This design was run with modified .lib files in place of the original ASAP7 PDK's. Gate delays, capacitances and power were changed (see the excerpt below), so these are not the results of the original ASAP7. The PDK's .lef, .gds and wire RC files are unchanged.

`src/rtl/comparator_bist.sv`:
```
// Exhaustive BIST driver for a combinational magnitude comparator: sweeps every (a,b) pair and checks lt/gt/eq.
// Latency: done rises 2^(2*WIDTH)*(SETTLE+1) edges after the accepted start edge (earlier on first fail if stop-on-fail).
// Backpressure: none; start is honoured only in IDLE/DONE. Optional macro COMPARATOR_BIST_STOP_ON_FAIL_EN ends the sweep at the first mismatch.
module comparator_bist #(
    parameter int WIDTH  = 1,
    parameter int SETTLE = 1
) (
    input  logic                 i_w_clk,
    input  logic                 i_w_reset,
    input  logic                 i_w_start,
    output logic [WIDTH-1:0]     o_w_a,
    output logic [WIDTH-1:0]     o_w_b,
    input  logic                 i_w_lt,
    input  logic                 i_w_gt,
    input  logic                 i_w_eq,
    output logic                 o_w_busy,
    output logic                 o_w_done,
    output logic                 o_w_pass,
    output logic [2*WIDTH:0]     o_w_err_count,
    output logic [WIDTH-1:0]     o_w_fail_a,
    output logic [WIDTH-1:0]     o_w_fail_b
);

    localparam int CW = (SETTLE > 1) ? $clog2(SETTLE) : 1;
    localparam int EW = 2 * WIDTH + 1;
    localparam int VW = 2 * WIDTH;

    localparam logic [CW-1:0]    CNT_LAST = CW'(SETTLE - 1);
    localparam logic [CW-1:0]    CNT_ONE  = CW'(1);
    localparam logic [EW-1:0]    ERR_ONE  = EW'(1);
    localparam logic [VW-1:0]    VEC_ONE  = VW'(1);
    localparam logic [WIDTH-1:0] MAX_V    = '1;

    typedef enum logic [1:0] {
        S_IDLE  = 2'd0,
        S_APPLY = 2'd1,
        S_CHECK = 2'd2,
        S_DONE  = 2'd3
    } state_t;

    state_t           state_q;
    logic [CW-1:0]    cnt_q;
    logic [WIDTH-1:0] a_q;
    logic [WIDTH-1:0] b_q;
    logic [WIDTH-1:0] fail_a_q;
    logic [WIDTH-1:0] fail_b_q;
    logic [EW-1:0]    err_q;
    logic             busy_q;
    logic             done_q;
    logic             pass_q;

    logic [2:0]       golden;
    logic [2:0]       observed;
    logic             mismatch;
    logic             last_vec;
    logic             finish;
    logic [VW-1:0]    vec_d;

    // Golden result for the vector currently on the operand bus; any differing bit flags the vector once.
    always_comb begin
        golden   = {a_q < b_q, a_q > b_q, a_q == b_q};
        observed = {i_w_lt, i_w_gt, i_w_eq};
        mismatch = (observed != golden);
        last_vec = (a_q == MAX_V) && (b_q == MAX_V);
        vec_d    = {a_q, b_q} + VEC_ONE;
`ifdef COMPARATOR_BIST_STOP_ON_FAIL_EN
        finish   = last_vec || mismatch;
`else
        finish   = last_vec;
`endif
    end

    // Sweep sequencer: apply vector, let it settle, check, advance (b fastest), all outputs registered.
    always_ff @(posedge i_w_clk) begin
        if (i_w_reset) begin
            state_q  <= S_IDLE;
            cnt_q    <= '0;
            a_q      <= '0;
            b_q      <= '0;
            fail_a_q <= '0;
            fail_b_q <= '0;
            err_q    <= '0;
            busy_q   <= 1'b0;
            done_q   <= 1'b0;
            pass_q   <= 1'b0;
        end else begin
            case (state_q)
                S_IDLE, S_DONE: begin
                    if (i_w_start) begin
                        state_q  <= S_APPLY;
                        cnt_q    <= '0;
                        a_q      <= '0;
                        b_q      <= '0;
                        fail_a_q <= '0;
                        fail_b_q <= '0;
                        err_q    <= '0;
                        busy_q   <= 1'b1;
                        done_q   <= 1'b0;
                        pass_q   <= 1'b0;
                    end
                end
                S_APPLY: begin
                    if (cnt_q == CNT_LAST) begin
                        state_q <= S_CHECK;
                    end else begin
                        cnt_q <= cnt_q + CNT_ONE;
                    end
                end
                S_CHECK: begin
                    if (mismatch) begin
                        // Count can reach at most 2^(2*WIDTH), which the extra bit absorbs.
                        err_q <= err_q + ERR_ONE;
                        if (err_q == '0) begin
                            fail_a_q <= a_q;
                            fail_b_q <= b_q;
                        end
                    end
                    if (finish) begin
                        // Operands stay on the final (or failing) vector.
                        state_q <= S_DONE;
                        busy_q  <= 1'b0;
                        done_q  <= 1'b1;
                        pass_q  <= (err_q == '0) && !mismatch;
                    end else begin
                        state_q    <= S_APPLY;
                        cnt_q      <= '0;
                        {a_q, b_q} <= vec_d;
                    end
                end
                default: begin
                    state_q <= S_IDLE;
                end
            endcase
        end
    end

    assign o_w_a         = a_q;
    assign o_w_b         = b_q;
    assign o_w_busy      = busy_q;
    assign o_w_done      = done_q;
    assign o_w_pass      = pass_q;
    assign o_w_err_count = err_q;
    assign o_w_fail_a    = fail_a_q;
    assign o_w_fail_b    = fail_b_q;

endmodule

```
`config.mk`:
```
export PLATFORM = asap7
export DESIGN_NAME = comparator_bist
export DESIGN_NICKNAME = d
export VERILOG_FILES = /design/src/rtl/comparator_bist.sv
export SDC_FILE = /design/constraint.sdc
export NUM_CORES = 1
export LEC_CHECK = 0
export BUFFER_PORTS_ARGS = -buffer_cell BUFx4_ASAP7_75t_R
export CAP_MARGIN = 5
export CORE_MARGIN = 1
export CORE_UTILIZATION = 40
export CORNER = TC
export DETAILED_ROUTE_END_ITERATION = 10
export PLACE_DENSITY = 0.72
export SLEW_MARGIN = 0
export SYNTH_ARGS = -nofsm -noshare
export SYNTH_HDL_FRONTEND = slang
export SYNTH_SLANG_ARGS = --single-unit
export TC_NLDM_LIB_FILES = /design/modified/asap7sc7p5t_AO_RVT_TT_nldm_211120.lib /design/modified/asap7sc7p5t_INVBUF_RVT_TT_nldm_220122.lib /design/modified/asap7sc7p5t_OA_RVT_TT_nldm_211120.lib /design/modified/asap7sc7p5t_SIMPLE_RVT_TT_nldm_211120.lib /design/modified/asap7sc7p5t_SEQ_RVT_TT_nldm_220123.lib
```
`constraint.sdc`:
```
# times in ps, capacitances in fF
create_clock -name i_w_clk -period 250 [get_ports i_w_clk]
set_input_delay 25 -clock i_w_clk [delete_from_list [all_inputs] [get_ports i_w_clk]]
set_output_delay 25 -clock i_w_clk [all_outputs]
set_load 5 [all_outputs]
```
`asap7_excerpts/config.mk`:
```
# From asap7/config.mk (excerpt)
# The design's config.mk overrides what is set with ?=.
export DONT_USE_CELLS          = *x1p*_ASAP7* *xp*_ASAP7*
export DONT_USE_CELLS          += SDF* ICG*
export PLACE_DENSITY ?= 0.60
export MIN_ROUTING_LAYER       ?= M2
export MIN_CLK_ROUTING_LAYER   ?= M4
export MAX_ROUTING_LAYER       ?= M7
```
`asap7_excerpts/tech.lef`:
```
# From asap7/lef/asap7_tech_1x_201209.lef (excerpt)
LAYER M1
  TYPE ROUTING ;
  DIRECTION VERTICAL ;
  PITCH 0.036 ;
  WIDTH 0.018 ;
END M1
LAYER M2
  TYPE ROUTING ;
  DIRECTION HORIZONTAL ;
  WIDTH 0.018 ;
  PITCH 0.045 0.036 ;
END M2
LAYER M3
  TYPE ROUTING ;
  DIRECTION VERTICAL ;
  PITCH 0.036 ;
  WIDTH 0.018 ;
END M3
LAYER M4
  TYPE ROUTING ;
  DIRECTION HORIZONTAL ;
  PITCH 0.048 ;
  WIDTH 0.024 ;
END M4
LAYER M5
  TYPE ROUTING ;
  DIRECTION VERTICAL ;
  PITCH 0.048 ;
  WIDTH 0.024 ;
END M5
LAYER M6
  TYPE ROUTING ;
  DIRECTION HORIZONTAL ;
  PITCH 0.064 ;
  WIDTH 0.032 ;
END M6
LAYER M7
  TYPE ROUTING ;
  DIRECTION VERTICAL ;
  PITCH 0.064 ;
  WIDTH 0.032 ;
  TYPE ROUTING ;
  DIRECTION VERTICAL ;
END M7
# From asap7/lef/asap7sc7p5t_28_R_1x_220121a.lef (excerpt)
SITE asap7sc7p5t
  CLASS CORE ;
  SIZE 0.054 BY 0.270 ;
END asap7sc7p5t
```
`asap7_excerpts/setRC.tcl`:
```
# From asap7/setRC.tcl (excerpt)
# Resistance in kohm and capacitance in fF, per um of wire. Final timing uses extracted values instead.
set_layer_rc -layer M2 -resistance 4.62311E-02 -capacitance 1.84542E-01
set_layer_rc -layer M3 -resistance 3.63251E-02 -capacitance 1.53955E-01
set_layer_rc -layer M4 -resistance 2.03083E-02 -capacitance 1.89434E-01
set_layer_rc -layer M5 -resistance 1.93005E-02 -capacitance 1.71593E-01
set_layer_rc -layer M6 -resistance 1.18619E-02 -capacitance 1.76146E-01
set_layer_rc -layer M7 -resistance 1.25311E-02 -capacitance 1.47030E-01
set_wire_rc -signal -resistance 3.23151E-02 -capacitance 1.73323E-01
set_wire_rc -clock -resistance 5.13971E-02 -capacitance 1.44549E-01
```
`asap7_excerpts/modified/cells.lib`:
```
/* modified .lib (not the original values) */
/* An excerpt, not the whole library; the values are the modified ones that the flow read. It holds,
   for a selection of cell families, the type with the most total area after synthesis of run 1. It
   also covers part of the worst setup path after synthesis of run 1. Delay tables are given for
   some arcs of that path, cut to the rows and columns near its slews and loads. The other tables
   are samples, cut to their first index points. Units and nominal conditions, the same in each
   file, are given once. Everything else is left out. */
/* /design/modified/asap7sc7p5t_AO_RVT_TT_nldm_211120.lib (modified) */
library (asap7sc7p5t_AO_RVT_TT_nldm_211120) {
  delay_model : table_lookup;
  capacitive_load_unit (1,ff);
  leakage_power_unit : "1pW";
  time_unit : "1ps";
  voltage_unit : "1V";
  input_threshold_pct_fall : 50;
  input_threshold_pct_rise : 50;
  nom_voltage : 0.7;
  output_threshold_pct_fall : 50;
  output_threshold_pct_rise : 50;
  slew_lower_threshold_pct_fall : 10;
  slew_lower_threshold_pct_rise : 10;
  slew_upper_threshold_pct_fall : 90;
  slew_upper_threshold_pct_rise : 90;
  lu_table_template (delay_template_7x7_x1) {
    variable_1 : input_net_transition;
    variable_2 : total_output_net_capacitance;
  }
  power_lut_template (power_template_7x7_x1) {
    variable_1 : input_transition_time;
    variable_2 : total_output_net_capacitance;
  }
  cell (AO21x1_ASAP7_75t_R) {
    area : 0.08748;
    leakage_power () {
      value : 124.973;
    }
    pin (Y) {
      direction : output;
      function : "(A1 * A2) + (B)";
      internal_power () {
        related_pin : "B";
        when : "(!A1 * !A2)";
        rise_power (power_template_7x7_x1) {
          index_1 ("5, 10");
          index_2 ("0.72, 1.44");
          values ( \
            "0.115222, 0.119844", \
            "0.11048, 0.11484" \
          );
        }
      }
    }
    pin (A1) {
      direction : input;
      capacitance : 0.489302;
      rise_capacitance : 0.489302;
      fall_capacitance : 0.481782;
    }
    pin (A2) {
      direction : input;
      capacitance : 0.501618;
      rise_capacitance : 0.501618;
      fall_capacitance : 0.501257;
    }
    pin (B) {
      direction : input;
      capacitance : 0.502249;
      rise_capacitance : 0.496769;
      fall_capacitance : 0.502249;
    }
  }
  cell (AOI21x1_ASAP7_75t_R) {
    area : 0.11664;
    pin (Y) {
      direction : output;
      function : "(!A1 * !B) + (!A2 * !B)";
      timing () {
        related_pin : "A2";
        timing_sense : negative_unate;
        timing_type : combinational;
        cell_rise (delay_template_7x7_x1) {
          index_1 ("20, 40, 80");
          index_2 ("0.36, 0.72");
          values ( \
            "10.1, 11.4342", \
            "12.6962, 14.3179", \
            "16.236, 18.405" \
          );
        }
      }
    }
    pin (A1) {
      direction : input;
      capacitance : 0.979018;
      rise_capacitance : 0.96697;
      fall_capacitance : 0.979018;
    }
    pin (A2) {
      direction : input;
      capacitance : 0.847694;
      rise_capacitance : 0.847694;
      fall_capacitance : 0.846969;
    }
    pin (B) {
      direction : input;
      capacitance : 0.998246;
      rise_capacitance : 0.998246;
      fall_capacitance : 0.996512;
    }
  }
}
/* /design/modified/asap7sc7p5t_INVBUF_RVT_TT_nldm_220122.lib (modified) */
library (asap7sc7p5t_INVBUF_RVT_TT_nldm_211120) {
  lu_table_template (delay_template_7x7_x1) {
    variable_1 : input_net_transition;
    variable_2 : total_output_net_capacitance;
  }
  cell (BUFx6f_ASAP7_75t_R) {
    area : 0.1458;
    leakage_power () {
      value : 327.418;
    }
    pin (Y) {
      direction : output;
      function : "A";
      timing () {
        related_pin : "A";
        timing_sense : positive_unate;
        timing_type : combinational;
        cell_rise (delay_template_7x7_x1) {
          index_1 ("5, 10, 20");
          index_2 ("2.88, 5.76, 11.52");
          values ( \
            "16.4516, 19.1636, 23.9264", \
            "18.3903, 21.0968, 25.8664", \
            "22.0926, 24.7881, 29.5379" \
          );
        }
      }
    }
    pin (A) {
      direction : input;
      capacitance : 1.11867;
      rise_capacitance : 1.11757;
      fall_capacitance : 1.11867;
    }
  }
  cell (INVx1_ASAP7_75t_R) {
    area : 0.04374;
    leakage_power () {
      value : 60.3674;
    }
    pin (Y) {
      direction : output;
      function : "!A";
    }
    pin (A) {
      direction : input;
      capacitance : 0.570334;
      rise_capacitance : 0.570334;
      fall_capacitance : 0.570075;
    }
  }
  cell (INVx3_ASAP7_75t_R) {
    area : 0.0729;
    pin (Y) {
      direction : output;
      function : "!A";
      timing () {
        related_pin : "A";
        timing_sense : negative_unate;
        timing_type : combinational;
        cell_rise (delay_template_7x7_x1) {
          index_1 ("10, 20, 40, 80");
          index_2 ("2.88, 5.76, 11.52, 23.04");
          values ( \
            "9.87248, 13.8625, 21.805, 37.6886", \
            "13.1177, 17.7745, 25.6726, 41.5317", \
            "17.7658, 24.1326, 33.5932, 49.5366", \
            "24.0207, 32.7703, 45.9125, 65.1662" \
          );
        }
      }
    }
    pin (A) {
      direction : input;
      capacitance : 1.62551;
      rise_capacitance : 1.62448;
      fall_capacitance : 1.62551;
    }
  }
}
/* /design/modified/asap7sc7p5t_OA_RVT_TT_nldm_211120.lib (modified) */
library (asap7sc7p5t_OA_RVT_TT_nldm_211120) {
  lu_table_template (delay_template_7x7_x1) {
    variable_1 : input_net_transition;
    variable_2 : total_output_net_capacitance;
  }
  cell (OA21x2_ASAP7_75t_R) {
    area : 0.10206;
    leakage_power () {
      value : 131.588;
    }
    pin (Y) {
      direction : output;
      function : "(A1 * B) + (A2 * B)";
      timing () {
        related_pin : "A1";
        timing_sense : positive_unate;
        timing_type : combinational;
        cell_rise (delay_template_7x7_x1) {
          index_1 ("5, 10, 20");
          index_2 ("1.44, 2.88, 5.76");
          values ( \
            "16.8279, 19.7702, 24.8769", \
            "18.0413, 20.9815, 26.0819", \
            "20.6822, 23.5778, 28.6872" \
          );
        }
      }
    }
    pin (A1) {
      direction : input;
      capacitance : 0.504762;
      rise_capacitance : 0.497902;
      fall_capacitance : 0.504762;
    }
    pin (A2) {
      direction : input;
      capacitance : 0.532251;
      rise_capacitance : 0.531371;
      fall_capacitance : 0.532251;
    }
    pin (B) {
      direction : input;
      capacitance : 0.521115;
      rise_capacitance : 0.521115;
      fall_capacitance : 0.514251;
    }
  }
}
/* /design/modified/asap7sc7p5t_SIMPLE_RVT_TT_nldm_211120.lib (modified) */
library (asap7sc7p5t_SIMPLE_RVT_TT_nldm_211120) {
  lu_table_template (delay_template_7x7_x1) {
    variable_1 : input_net_transition;
    variable_2 : total_output_net_capacitance;
  }
  power_lut_template (power_template_7x7_x1) {
    variable_1 : input_transition_time;
    variable_2 : total_output_net_capacitance;
  }
  cell (AND3x1_ASAP7_75t_R) {
    area : 0.08748;
    pin (Y) {
      direction : output;
      function : "(A * B * C)";
      timing () {
        related_pin : "C";
        timing_sense : positive_unate;
        timing_type : combinational;
        cell_rise (delay_template_7x7_x1) {
          index_1 ("10, 20");
          index_2 ("1.44, 2.88");
          values ( \
            "24.3832, 30.0044", \
            "25.8984, 31.506" \
          );
        }
      }
    }
    pin (A) {
      direction : input;
      capacitance : 0.524882;
      rise_capacitance : 0.524301;
      fall_capacitance : 0.524882;
    }
    pin (B) {
      direction : input;
      capacitance : 0.492183;
      rise_capacitance : 0.492183;
      fall_capacitance : 0.48158;
    }
    pin (C) {
      direction : input;
      capacitance : 0.491538;
      rise_capacitance : 0.491538;
      fall_capacitance : 0.479957;
    }
  }
  cell (AND5x1_ASAP7_75t_R) {
    area : 0.11664;
    leakage_power () {
      value : 103.646;
    }
    pin (Y) {
      direction : output;
      function : "(A * B * C * D * E)";
      internal_power () {
        related_pin : "E";
        rise_power (power_template_7x7_x1) {
          index_1 ("5, 10, 20");
          index_2 ("5.76, 11.52, 23.04");
          values ( \
            "0.106388, 0.108957, 0.110319", \
            "0.104792, 0.107379, 0.108864", \
            "0.102295, 0.105024, 0.106577" \
          );
        }
      }
    }
    pin (A) {
      direction : input;
      capacitance : 0.458754;
      rise_capacitance : 0.457053;
      fall_capacitance : 0.458754;
    }
    pin (B) {
      direction : input;
      capacitance : 0.416219;
      rise_capacitance : 0.416219;
      fall_capacitance : 0.406712;
    }
    pin (C) {
      direction : input;
      capacitance : 0.415393;
      rise_capacitance : 0.415393;
      fall_capacitance : 0.404849;
    }
    pin (D) {
      direction : input;
      capacitance : 0.416674;
      rise_capacitance : 0.416674;
      fall_capacitance : 0.405188;
    }
    pin (E) {
      direction : input;
      capacitance : 0.449471;
      rise_capacitance : 0.449471;
      fall_capacitance : 0.437092;
    }
  }
  cell (NAND2x1_ASAP7_75t_R) {
    area : 0.08748;
    leakage_power () {
      value : 62.9525;
    }
    pin (Y) {
      direction : output;
      function : "(!A) + (!B)";
    }
    pin (A) {
      direction : input;
      capacitance : 1.12881;
      rise_capacitance : 1.12881;
      fall_capacitance : 1.08753;
    }
    pin (B) {
      direction : input;
      capacitance : 1.12898;
      rise_capacitance : 1.12728;
      fall_capacitance : 1.12898;
    }
  }
  cell (NAND2x2_ASAP7_75t_R) {
    area : 0.1458;
    pin (Y) {
      direction : output;
      function : "(!A) + (!B)";
      timing () {
        related_pin : "B";
        timing_sense : negative_unate;
        timing_type : combinational;
        cell_fall (delay_template_7x7_x1) {
          index_1 ("20, 40, 80");
          index_2 ("2.88, 5.76");
          values ( \
            "15.7968, 21.2786", \
            "20.3089, 27.7722", \
            "25.6602, 35.8557" \
          );
        }
      }
    }
    pin (A) {
      direction : input;
      capacitance : 2.19114;
      rise_capacitance : 2.19114;
      fall_capacitance : 2.1062;
    }
    pin (B) {
      direction : input;
      capacitance : 2.32505;
      rise_capacitance : 2.32348;
      fall_capacitance : 2.32505;
    }
  }
  cell (NOR2x1_ASAP7_75t_R) {
    area : 0.08748;
    leakage_power () {
      value : 58.2646;
    }
    pin (Y) {
      direction : output;
      function : "(!A * !B)";
      timing () {
        related_pin : "A";
        timing_sense : negative_unate;
        timing_type : combinational;
        cell_rise (delay_template_7x7_x1) {
          index_1 ("5, 10, 20");
          index_2 ("0.72, 1.44, 2.88");
          values ( \
            "12.2499, 15.953, 23.2483", \
            "14.2345, 17.9669, 25.3", \
            "17.3855, 21.5386, 28.9111" \
          );
        }
      }
    }
    pin (A) {
      direction : input;
      capacitance : 1.23167;
      rise_capacitance : 1.1854;
      fall_capacitance : 1.23167;
    }
    pin (B) {
      direction : input;
      capacitance : 1.25113;
      rise_capacitance : 1.25113;
      fall_capacitance : 1.24809;
    }
  }
  cell (OR3x1_ASAP7_75t_R) {
    area : 0.08748;
    leakage_power () {
      value : 73.102;
    }
    pin (Y) {
      direction : output;
      function : "(A) + (B) + (C)";
      timing () {
        related_pin : "A";
        timing_sense : positive_unate;
        timing_type : combinational;
        cell_rise (delay_template_7x7_x1) {
          index_1 ("20, 40");
          index_2 ("0.72, 1.44, 2.88");
          values ( \
            "23.7477, 27.82, 35.5756", \
            "28.7761, 32.9492, 40.7358" \
          );
        }
      }
    }
    pin (A) {
      direction : input;
      capacitance : 0.561934;
      rise_capacitance : 0.561934;
      fall_capacitance : 0.559941;
    }
    pin (B) {
      direction : input;
      capacitance : 0.525409;
      rise_capacitance : 0.514656;
      fall_capacitance : 0.525409;
    }
    pin (C) {
      direction : input;
      capacitance : 0.525681;
      rise_capacitance : 0.513924;
      fall_capacitance : 0.525681;
    }
  }
  cell (XNOR2x2_ASAP7_75t_R) {
    area : 0.16038;
    leakage_power () {
      value : 272.018;
    }
    pin (Y) {
      direction : output;
      function : "(A * B) + (!A * !B)";
      timing () {
        related_pin : "A";
        timing_sense : positive_unate;
        timing_type : combinational;
        when : "B";
        cell_rise (delay_template_7x7_x1) {
          index_1 ("5, 10, 20");
          index_2 ("1.44, 2.88, 5.76");
          values ( \
            "19.8862, 23.2423, 29.0058", \
            "20.9348, 24.2904, 30.055", \
            "22.9763, 26.3209, 32.064" \
          );
        }
      }
    }
    pin (A) {
      direction : input;
      capacitance : 0.826757;
      rise_capacitance : 0.823134;
      fall_capacitance : 0.826757;
    }
    pin (B) {
      direction : input;
      capacitance : 0.799296;
      rise_capacitance : 0.799296;
      fall_capacitance : 0.710404;
    }
  }
}
/* /design/modified/asap7sc7p5t_SEQ_RVT_TT_nldm_220123.lib (modified) */
library (asap7sc7p5t_SEQ_RVT_TT_nldm_220123) {
  lu_table_template (delay_template_7x7) {
    variable_1 : input_net_transition;
    variable_2 : total_output_net_capacitance;
  }
  power_lut_template (passive_power_template_7x1) {
    variable_1 : input_transition_time;
  }
  cell (DFFHQNx1_ASAP7_75t_R) {
    area : 0.2916;
    leakage_power () {
      value : 282.577;
    }
    pin (QN) {
      direction : output;
      function : "IQN";
      timing () {
        related_pin : "CLK";
        timing_sense : non_unate;
        timing_type : rising_edge;
        cell_fall (delay_template_7x7) {
          index_1 ("5, 10");
          index_2 ("1.44, 2.88, 5.76, 11.52");
          values ( \
            "53.6668, 62.4816, 75.6535, 97.523", \
            "55.5085, 64.3241, 77.4964, 99.3605" \
          );
        }
      }
    }
    pin (CLK) {
      direction : input;
      capacitance : 0.493725;
      rise_capacitance : 0.493446;
      fall_capacitance : 0.493725;
      internal_power () {
        when : "(!D * !QN)";
        fall_power (passive_power_template_7x1) {
          index_1 ("5, 10");
          values ( \
            "0.642697, 0.638854" \
          );
        }
      }
    }
    pin (D) {
      direction : input;
      capacitance : 0.581175;
      rise_capacitance : 0.581175;
      fall_capacitance : 0.577934;
    }
    ff (IQN,IQNN) {
      clocked_on : "CLK";
      next_state : "!D";
    }
  }
}
```
The following results are with the modified .lib, not the original.
Word-level counts from Yosys, hierarchy flattened
Cells that the tools add are included.
- register bits after elaboration: 13
- latch bits: 0
- RAM bits: 0
- ROM bits: 0
- bits of input ports: 6
- output and inout bits: 10
- word-level logic and storage cells: 67
- memories kept: 0
- add/sub/neg operators: 3
- multiply operators: 0
- divide/modulo/power cells: 0
- magnitude comparators: 2
- equal/unequal tests: 11
- shifts and indexed selects: 0
- multiplexer cells: 28
- bitwise gates (word level): 0
- reduce and logical (&&, ||, !) cells: 13
- operator list (operator ; number):
    1-bit one-hot mux with 2 select lines ; 7
    1-bit 2-to-1 mux ; 13
    2-bit inequality test (second input constant) ; 6
    3-bit AND reduction ; 3
    2-bit 2-to-1 mux ; 3
    3-bit 2-to-1 mux ; 2
    2-bit one-hot mux with 3 select lines ; 1
    3-bit one-hot mux with 2 select lines ; 1
    2-bit equality test (second input constant) ; 2
    2-bit AND reduction ; 2
    4-bit AND reduction ; 1
    3-bit by 1-bit adder with 3-bit output (second input constant) ; 1
    3-bit zero test ; 1
    3-bit inequality test ; 1
    1-bit one-hot mux with 3 select lines ; 1
    2-bit by 1-bit adder with 2-bit output (second input constant) ; 1
    2-bit by 1-bit equality test with 1-bit output (second input constant) ; 1
    1-bit logical AND ; 2
    2-bit zero test ; 1
    2-bit nonzero test ; 1
    2-bit OR reduction ; 1
    1-bit adder (second input constant) ; 1
    1-bit equality test ; 1
    1-bit > comparator ; 1
    other kinds (2) ; 2

Longest topological paths before layout
Gate-level depths: netlist of run 1.
- depth in word-level cells: 6
- depth in mapped cells: 7
- gate-level depth less buffers: 6

Least setup slack after synthesis of run 1
No wires, ideal clock.
- path type: register -> register
- start point: register b_q, in the netlist o_w_b
- end point: register pass_q, in the netlist o_w_pass
- library setup time: 22.2 ps
- arrival: 248.7 ps
- data required time: 227.8 ps
- path slack: -20.9 ps
- stages on the path, launching flop included: 7
- path through: DFFHQNx1 > INVx3 > OR3x1 > AND3x1 > NAND2x2 > OR5x1 > AOI21x1
- cells in the longest elaborated chain, start to end: 6
- elaborated cells between the ends (all ways): 11
- ends and longest elaborated chain (what ; line ; RTL):
    start, declared ; 44 ; logic [WIDTH-1:0] b_q;
    start signal, assigned ; 127 ; {a_q, b_q} <= vec_d;
    1-bit equality test, or another cell as far along ; 61 ; golden = {a_q < b_q, a_q > b_q, a_q == b_q};
    3-bit inequality test ; 63 ; mismatch = (observed != golden);
    1-bit zero test ; 123 ; pass_q <= (err_q == '0) && !mismatch;
    1-bit logical AND ; 123 ;
    1-bit 2-to-1 mux ; 118 ; if (finish) begin
    1-bit one-hot mux with 2 select lines ; 87 ; case (state_q)
    end signal, assigned ; 123 ;
    end, declared ; 50 ; logic pass_q;
Parallel ways exist; a longest one is shown, timed or not. The select of a mux whose other input is x is not followed.
A chain may end at the register's enable or synchronous reset.

Worst setup path after layout of run 1
Same ends and word-level chain as after synthesis.

Use of the excerpt's cells after synthesis of run 1
- cells by type (library cell ; number ; total area (um^2)):
    DFFHQNx1 ; 12 ; 3.499
    AO21x1 ; 9 ; 0.787
    AND5x1 ; 4 ; 0.467
    AND3x1 ; 5 ; 0.437
    INVx1 ; 10 ; 0.437
    OA21x2 ; 4 ; 0.408
    AOI21x1 ; 3 ; 0.350
    NAND2x1 ; 4 ; 0.350
    NOR2x1 ; 4 ; 0.350
    BUFx6f ; 2 ; 0.292
    NAND2x2 ; 2 ; 0.292
    OR3x1 ; 2 ; 0.175
    XNOR2x2 ; 1 ; 0.160
    INVx3 ; 2 ; 0.146
    other types (12) ; 21 ; 2.187
    total ; 85 ; 10.337

Cell delays on the worst setup path before layout of run 1
No wires, ideal clock.
- path type: register -> register
- clock arrival at the launching flip-flop: 0.0 ps
- arc by arc (library cell ; pins ; edges ; input slew (ps) ; load (fF) ; cell delay (ps)):
    DFFHQNx1 ; CLK->QN ; rise->fall ; 0.0 ; 3.05 ; 61.4
    INVx3 ; A->Y ; fall->rise ; 38.2 ; 8.94 ; 28.7
    OR3x1 ; A->Y ; rise->rise ; 35.6 ; 0.94 ; 28.9
    AND3x1 ; C->Y ; rise->rise ; 16.2 ; 2.83 ; 30.7
    NAND2x2 ; B->Y ; rise->fall ; 26.4 ; 4.83 ; 21.4
    OR5x1 ; D->Y ; fall->fall ; 26.4 ; 0.85 ; 66.2
    AOI21x1 ; A2->Y ; fall->rise ; 23.2 ; 0.58 ; 11.4
- arrival: 248.7 ps
- data required time: 227.8 ps
- path slack: -20.9 ps

The following results are with the modified .lib, not the original.
==> summary.txt, run 1 <==
Critical path
  • Reg2Reg Depth: 6
  • CP Data Required Time: 289 ps
  • Arrival time at the worst endpoint: 293 ps
  • Slowest Stage Delay on Critical Path: ~70 ps
  • Setup CP Type: flip-flop to flip-flop
  • Cell Chain, Critical Path: INVx3 -> OR3x1 -> AND3x2 -> NAND2x2 -> OR5x1 -> AOI21x1
  • Startpoint types: flip-flop
  • CP Max Fanout: 8
  • CP max stage cell: DFFHQNx1
  • Endpoint class of the critical path: flip-flop

STA
  • Rel. slew slack: 0.806
  • Worst Max-Slew Pin Slew: roughly 62 ps
  • Slew Viols, Final: 0
  • Max Freq: between 3000 and 4000 MHz
  • Worst Skew: roughly 4.3 ps
  • Final setup margin: -4.00 ps
  • # setup viols final: 1
  • Final Critical Period: 254 ps
  • Tcrit/Tclk final: 1.02
  • Hold Fails Final Rpt: 0
  • RSZ-0062 raised after global routing: yes

Yosys
  • Yosys cell types: 26
  • Post-synthesis area per instance: between 0.1 and 0.15 um2
  • Post-synthesis sequential area ratio: 0.339
  • Syn_nets: 91
  • Yosys top cell by area: DFFHQNx1
  • Top_reg_cell synth: DFFHQNx1
  • Post-Synthesis Cells: 85
  • Mapped Area: 10.3 um2
  • Post-synth top area share: 0.339
  • Ys Warns: 1
  • Largest cells by area after synthesis: DFFHQNx1 (34%), AO21x1 (7.6%), AND5x1 (4.5%)
  • FF+latch count, synth: 12
  • Async SR Flop Fraction: 0

Power and ir drop
  • Tot Pwr: 140 uW
  • Leakage: roughly 14 nW
  • Power density cells: about 9800 mW/mm2
  • Worst VDD drop: about 0.0043 V

Final layout
  • Post-route cell area: 14.3 um2
  • # nets final: 123
  • Fillers: around 130
  • Register area: about 3.5 um2
  • Layout cell share with drive strength beyond 1: 0.500
  • Area Growth Syn to Fin: 37.9%
  • Multi-input logic area: between 5 and 6 um2
  • Antenna fix cells: 0

Clock network
  • CTS tree: built
  • Worst-Skew Late Latency: 47 ps
  • # Post-CTS Setup Buffers: 0
  • Clock buffer count from CTS: 3
  • Reg clk slew, reported paths: just under 30 ps
  • Clock Sinks: 12
  • H-tree Lvls: 1
  • Root buffer cell: BUFx2
  • CTS max path bufs: 2

Die
  • Core Footprint: approximately 24 um2
  • Die area: around 50 um2
  • IO Count: 16
  • Site Rows: 18
  • Die extent in x: about 7 um
  • Initial cell density of the core: 0.424
  • Die Y: 7.08 um

Route
  • DR WL/cell: around 1.2 um
  • Starting DRT DRC Count: 9
  • ANT nets after route: 0
  • Vias per std cell: roughly 5.5
  • 1st-pass router iterations: 3
  • Routed wl M4: 14 um
  • Via count: ~840
  • Post-Route WL: 185 um
  • Wire length on M2: between 70 and 80 um
  • DRC: 0
  • M3 WL: ~90 um

Placed design
  • Detailed placement HPWL: approximately 150 um
  • Placer congestion estimate: ~0.46
  • Port Buffer Count: 15
  • Area after DPL: around 14 um2

Run
  • Max Cap Viol: 0

Worst hold path
  • Worst hold path depth: 3
  • Class of the worst hold path: input pin to flip-flop

GRT
  • First-pass GRT wire length: between 300 and 400 um
  • Vias in the first global route: slightly below 800
  • All-Layer GR Usage: 0.0487
  • Pin count of the biggest net entering global routing: 9
  • Grt ovf: 0

Run status
  • Outcome: complete, but fails checks
  • Failing checks: negative setup slack
-- synthesized netlist by cell type, types with 3 or more instances --
| master | count |
|---|---|
| DFFHQNx1 | 12 |
| INVx1 | 10 |
| AO21x1 | 9 |
| AND2x2 | 5 |
| AND3x1 | 5 |
| AND5x1 | 4 |
| NAND2x1 | 4 |
| NOR2x1 | 4 |
| OA21x2 | 4 |
| AOI21x1 | 3 |
| OA211x2 | 3 |
-- repair_timing --
action | CTS | global route
hold endpoints to repair | 1 | 0
hold buffers | 2 | 0
endpoints found under the setup margin | 1 | 1
pin swaps | 0 | 0
resized for setup | 0 | 0
-- state kept, by name (all words and copies together), names as in the netlist --
signal	cells
o_w_done	1
o_w_fail_b	1
o_w_busy	1
o_w_fail_a	1
state_q	2
o_w_b	1
o_w_pass	1
o_w_a	1
o_w_err_count	3
-- worst paths after layout --
kind	slack [ps]	end	from
min	7	state_q[1]$_SDFFE_PP0P_	i_w_start
max	-4	o_w_pass$_SDFFE_PP0P_	o_w_b$_SDFFE_PP0P_
min reg2reg	63	o_w_err_count[0]$_SDFFE_PP0P_	o_w_err_count[0]$_SDFFE_PP0P_
max reg2reg	-4	o_w_pass$_SDFFE_PP0P_	o_w_b$_SDFFE_PP0P_
-- critical path, delay by kind of cell (launching register included) --
family / cells / cell delay, ps
buf+inv: 1 / 20
compound gates: 1 / 11
simple gates: 4 / 143
flops: 1 / 70
-- through the flow --
step                setup slack [ps]  hold slack (ps)  setup TNS [ps]  instances  utilization
floorplan                      -16.6             34.2           -16.6         85            -
global placement               -5.18             54.7           -5.18        146        0.565
detailed placement             -6.14             54.9           -6.14        146        0.565
CTS                            -3.29             6.35           -3.29        152        0.584
global route                   -11.7             5.81           -11.7        152        0.584
finish                         -4.00             7.31           -4.00        152        0.584
-- metal layers --
layer / share of wire / GRT usage
M2: 0.40 / 0.111
M3: 0.49 / 0.0937
M4: 0.076 / 0.0175
M5: 0.032 / 0.0154
M6: 0 / 0
M7: 0 / 0
-- report_power, final --
group	internal, mW	switching [mW]	leakage [nW]	total (mW)
logic	0.0159	0.0128	10.9	0.0287
clock network	0.0235	0.0202	0.273	0.0437
registers	0.0655	0.00159	3.26	0.0671
total	0.105	0.0346	14.4	0.140
-- cells in the final DEF (no fill, tap or decap), types with 3 or more instances in the layout --
cell and instances:
INVx1 10, BUFx2 5, OA211x2 3, AOI21x1 3
AO21x1 9, AND5x1 4, DFFHQNx1 12, NOR2x1 4
BUFx3 13, OA21x2 4, AND3x1 4, BUFx4 15
NAND2x1 4, AND2x2 5
-- cell type report --
| type | instances | share of cell area |
|---|---|---|
| Clock buffer | 4 | 0.0235 |
| Inverter | 15 | 0.0552 |
| Multi-Input combinational cell | 54 | 0.395 |
| Sequential cell | 12 | 0.245 |
| Tap cell | 36 | 0.0736 |
| Timing Repair Buffer | 31 | 0.208 |
-- kinds of logic (layout without fill, tap and decap cells) --
logic type      Yosys count  after routing  synth area share
xor+xnor                  1              1            0.0155
flops                    12             12             0.339
buf+inv                  19             50             0.118
simple gates             30             30             0.282
compound gates           23             23             0.245
Note: power is estimated with default switching activity, not from simulation.
==> run 2: changes to the inputs <==
--- a/config.mk
+++ b/config.mk
@@ -5,13 +5,14 @@
 export SDC_FILE = /design/constraint.sdc
 export NUM_CORES = 1
 export LEC_CHECK = 0
+export ABC_AREA = 1
 export BUFFER_PORTS_ARGS = -buffer_cell BUFx4_ASAP7_75t_R
 export CAP_MARGIN = 5
 export CORE_MARGIN = 1
 export CORE_UTILIZATION = 40
 export CORNER = TC
 export DETAILED_ROUTE_END_ITERATION = 10
-export PLACE_DENSITY = 0.72
+export PLACE_DENSITY = 0.71
 export SLEW_MARGIN = 0
 export SYNTH_ARGS = -nofsm -noshare
 export SYNTH_HDL_FRONTEND = slang
The following results are with the modified .lib, not the original.
==> summary.txt, run 2 <==
STA
  • Slew Viols, Final: 0 (unchanged)
  • Rel. slew slack: 0.714 (was 0.806)
  • Final Critical Period: 228 ps (was 254 ps)
  • Final setup margin: 22.5 ps (was -4.00 ps)
  • Worst Skew: 3.13 ps (was 4.33 ps)
  • Worst Max-Slew Pin Slew: 91.5 ps (was 62.2 ps)
  • # setup viols final: 0 (was 1)
  • Hold slack: 12.9 ps (was 7.31 ps)
  • RSZ-0062 raised after global routing: no (was yes)
  • Setup TNS: 0 ps (was -4.00 ps)
  • Hold Fails Final Rpt: 0 (unchanged)
  • Max Freq: 4390 MHz (was 3940 MHz)
  • Tcrit/Tclk final: 0.910 (was 1.02)

Final layout
  • Commonest non-fill, non-tap cell in the layout: INVx1 (was BUFx4)
  • Fillers: 161 (was 132)
  • Antenna fix cells: 0 (unchanged)
  • Layout cell share with drive strength beyond 1: 0.316 (was 0.500)
  • Most frequent cells in the layout: INVx1 (16), BUFx4 (15), DFFHQNx1 (12) (was BUFx4 (15), BUFx3 (13), DFFHQNx1 (12))
  • Area Growth Syn to Fin: 21.8% (was 37.9%)
  • Post-route cell area: 14.2 um2 (was 14.3 um2)
  • Max FFs per register: 3 (unchanged)
  • # nets final: 121 (was 123)

Placed design
  • Port Buffer Count: 15 (unchanged)
  • Area after DPL: 13.8 um2 (about the same)
  • Detailed placement HPWL: 152 um (was 151 um)
  • Post-place setup slack: 20.8 ps (was -6.14 ps)
  • Placer congestion estimate: 0.458 (about the same)

Yosys
  • Async SR Flop Fraction: 0 (unchanged)
  • Syn_nets: 105 (was 91)
  • Largest cells by area after synthesis: DFFHQNx1 (30%), OAI21x1 (11%), AOI21x1 (10%) (was DFFHQNx1 (34%), AO21x1 (7.6%), AND5x1 (4.5%))
  • FF+latch count, synth: 12 (unchanged)
  • Top_reg_cell synth: DFFHQNx1 (unchanged)
  • Mapped Area: 11.6 um2 (was 10.3 um2)
  • Yosys top cell by area: DFFHQNx1 (unchanged)
  • Post-Synthesis Cells: 99 (was 85)
  • Post-synthesis area per instance: 0.118 um2 (was 0.122 um2)
  • Yosys cell types: 20 (was 26)
  • Post-synth top cells: INVx1 (16), DFFHQNx1 (12), OAI21x1 (11), AOI21x1 (10), AND3x1 (9) (was DFFHQNx1 (12), INVx1 (10), AO21x1 (9), AND2x2 (5), AND3x1 (5))
  • Most common cell in the netlist: INVx1 (was DFFHQNx1)
  • Ys Warns: 1 (unchanged)
  • Post-synth top area share: 0.301 (was 0.339)
  • Post-synthesis sequential area ratio: 0.301 (was 0.339)

Clock network
  • Worst-Skew Late Latency: 47 ps (about the same)
  • H-tree Lvls: 1 (unchanged)
  • CTS tree: built (unchanged)
  • Clock buffer count from CTS: 3 (unchanged)
  • Clock Sinks: 12 (unchanged)
  • Reg clk slew, reported paths: 27 ps (was 29 ps)
  • CTS max path bufs: 2 (unchanged)
  • Root buffer cell: BUFx2 (unchanged)
  • CTS resizes: 0 (unchanged)

Power and ir drop
  • Switching Share: 0.306 (was 0.248)
  • Clock power frac: 0.259 (was 0.313)
  • Switching Power: 51.0 uW (was 34.6 uW)
  • Pint: 115 uW (was 105 uW)
  • Gate power share: 0.288 (was 0.206)
  • Leakage: 13.1 nW (was 14.4 nW)
  • Power density cells: 11700 mW/mm2 (was 9790 mW/mm2)
  • Worst VDD drop: 0.00554 V (was 0.00428 V)
  • Seq pwr share: 0.452 (was 0.481)

Critical path
  • Setup CP Type: flip-flop to flip-flop (unchanged)
  • Arrival time at the worst endpoint: 263 ps (was 293 ps)
  • Reg2Reg Depth: 7 (was 6)
  • FF-to-FF setup slack: 22 ps (was -4 ps)
  • CP Launch Point: o_w_a$_SDFFE_PP0P_ (was o_w_b$_SDFFE_PP0P_)
  • Startpoint types: flip-flop (unchanged)
  • CP Max Fanout: 7 (was 8)
  • FF-to-FF Start: o_w_a$_SDFFE_PP0P_ (was o_w_b$_SDFFE_PP0P_)
  • Capture point of the critical path: o_w_err_count[2]$_SDFFE_PP0P_ (was o_w_pass$_SDFFE_PP0P_)
  • FF-to-FF End: o_w_err_count[2]$_SDFFE_PP0P_ (was o_w_pass$_SDFFE_PP0P_)
  • Endpoint class of the critical path: flip-flop (unchanged)
  • CP Data Required Time: 286 ps (was 289 ps)

Route
  • Via count: 799 (was 837)
  • DR WL/cell: 1.18 um (was 1.22 um)
  • 1st-pass router iterations: 2 (was 3)
  • Vias per std cell: 5.26 (was 5.51)
  • DRC: 0 (unchanged)
  • ANT nets after route: 0 (unchanged)
  • Post-Route WL: 180 um (was 185 um)
  • Starting DRT DRC Count: 17 (was 9)

Die
  • Die extent in x: 7.39 um (was 7.08 um)
  • Site Rows: 19 (was 18)
  • Core Footprint: 27.4 um2 (was 24.4 um2)
  • Die area: 54.7 um2 (was 50.2 um2)
  • Die Y: 7.39 um (was 7.08 um)
  • IO Count: 16 (unchanged)
  • Initial cell density of the core: 0.424 (about the same)

Run status
  • Outcome: finished, final reports clean (was complete, but fails checks)

GRT
  • All-Layer GR Usage: 0.0459 (was 0.0487)
  • Grt ovf: 0 (unchanged)
  • Pin count of the biggest net entering global routing: 11 (was 9)
  • First-pass GRT wire length: 309 um (was 320 um)
  • Vias in the first global route: 800 (was 791)

Run
  • Max Cap Viol: 0 (unchanged)

Worst hold path
  • Class of the worst hold path: input pin to flip-flop (unchanged)
## run 2: layer usage
layer / wire length [um] / track usage / up-vias
M1: - / - / 340
M2: 67 / 0.0969 / 413
M3: 87 / 0.0876 / 33
M4: 18 / 0.0271 / 13
M5: 7 / 0.0147 / 0
M6: 0 / 0 / 0
M7: 0 / 0 / -
## run 2: worst min-delay path by stage
stage / startpoint / endpoint / slack (ps) / depth (start not counted)
after detailed placement: o_w_fail_b$_SDFFE_PP0P_ / o_w_fail_b$_SDFFE_PP0P_ / 52 / 1
after global routing: i_w_start / state_q[0]$_SDFFE_PP0P_ / 11 / 2
after floorplan: i_w_reset / o_w_pass$_SDFFE_PP0P_ / 29 / 2
after CTS: i_w_reset / o_w_pass$_SDFFE_PP0P_ / 0.8 / 3
after global placement: o_w_fail_a$_SDFFE_PP0P_ / o_w_fail_a$_SDFFE_PP0P_ / 52 / 1
final: i_w_start / state_q[0]$_SDFFE_PP0P_ / 13 / 2
## run 2: critical path, cell delays in order (launching register included)
cell	delay [ps]
DFFHQNx1	94
INVx5	20
AND2x4	22
XOR2x1	22
AOI21x1	18
AOI21x1	11
AOI21x1	11
AND2x4	16
## run 2: kinds of logic (layout without fill, tap and decap cells)
| logic type | count (synthesis) | count (layout) | synth area share |
|---|---|---|---|
| xor gates and xnor gates | 3 | 3 | 0.0451 |
| AOI/OAI and AO/OA | 31 | 31 | 0.292 |
| DFF | 12 | 12 | 0.301 |
| buffers and inverters | 26 | 41 | 0.138 |
| and+or+nand+nor | 27 | 27 | 0.224 |
## run 2: area by class of cell
| class | instances | area [um2] | share of cell area |
|---|---|---|---|
| inverter | 21 | 1.09 | 0.0772 |
| clock buffer | 4 | 0.335 | 0.0237 |
| tap | 38 | 1.11 | 0.0782 |
| sequential | 12 | 3.50 | 0.247 |
| multi-input combinational | 61 | 6.53 | 0.461 |
| timing repair buffer | 16 | 1.60 | 0.113 |
## run 2: what timing repair did
action,CTS,global route
hold endpoints to repair,0,1
endpoints found under the setup margin,0,0
hold buffers,0,1
setup buffers,0,0
## run 2: power by group through the flow
stage	clock (mW)	combinational [mW]	sequential [mW]
floorplan	0	0.0400	0.0756
global placement	0	0.0476	0.0779
detailed placement	0	0.0480	0.0780
CTS	0.0439	0.0481	0.0753
global route	0.0462	0.0502	0.0757
finish	0.0432	0.0480	0.0752
## run 2: stage by stage
stage                util  power, mW  cells
finish              0.517      0.166    152
global route        0.517      0.172    152
CTS                 0.514      0.167    151
detailed placement  0.502      0.126    147
global placement    0.502      0.126    147
floorplan               -      0.116     99
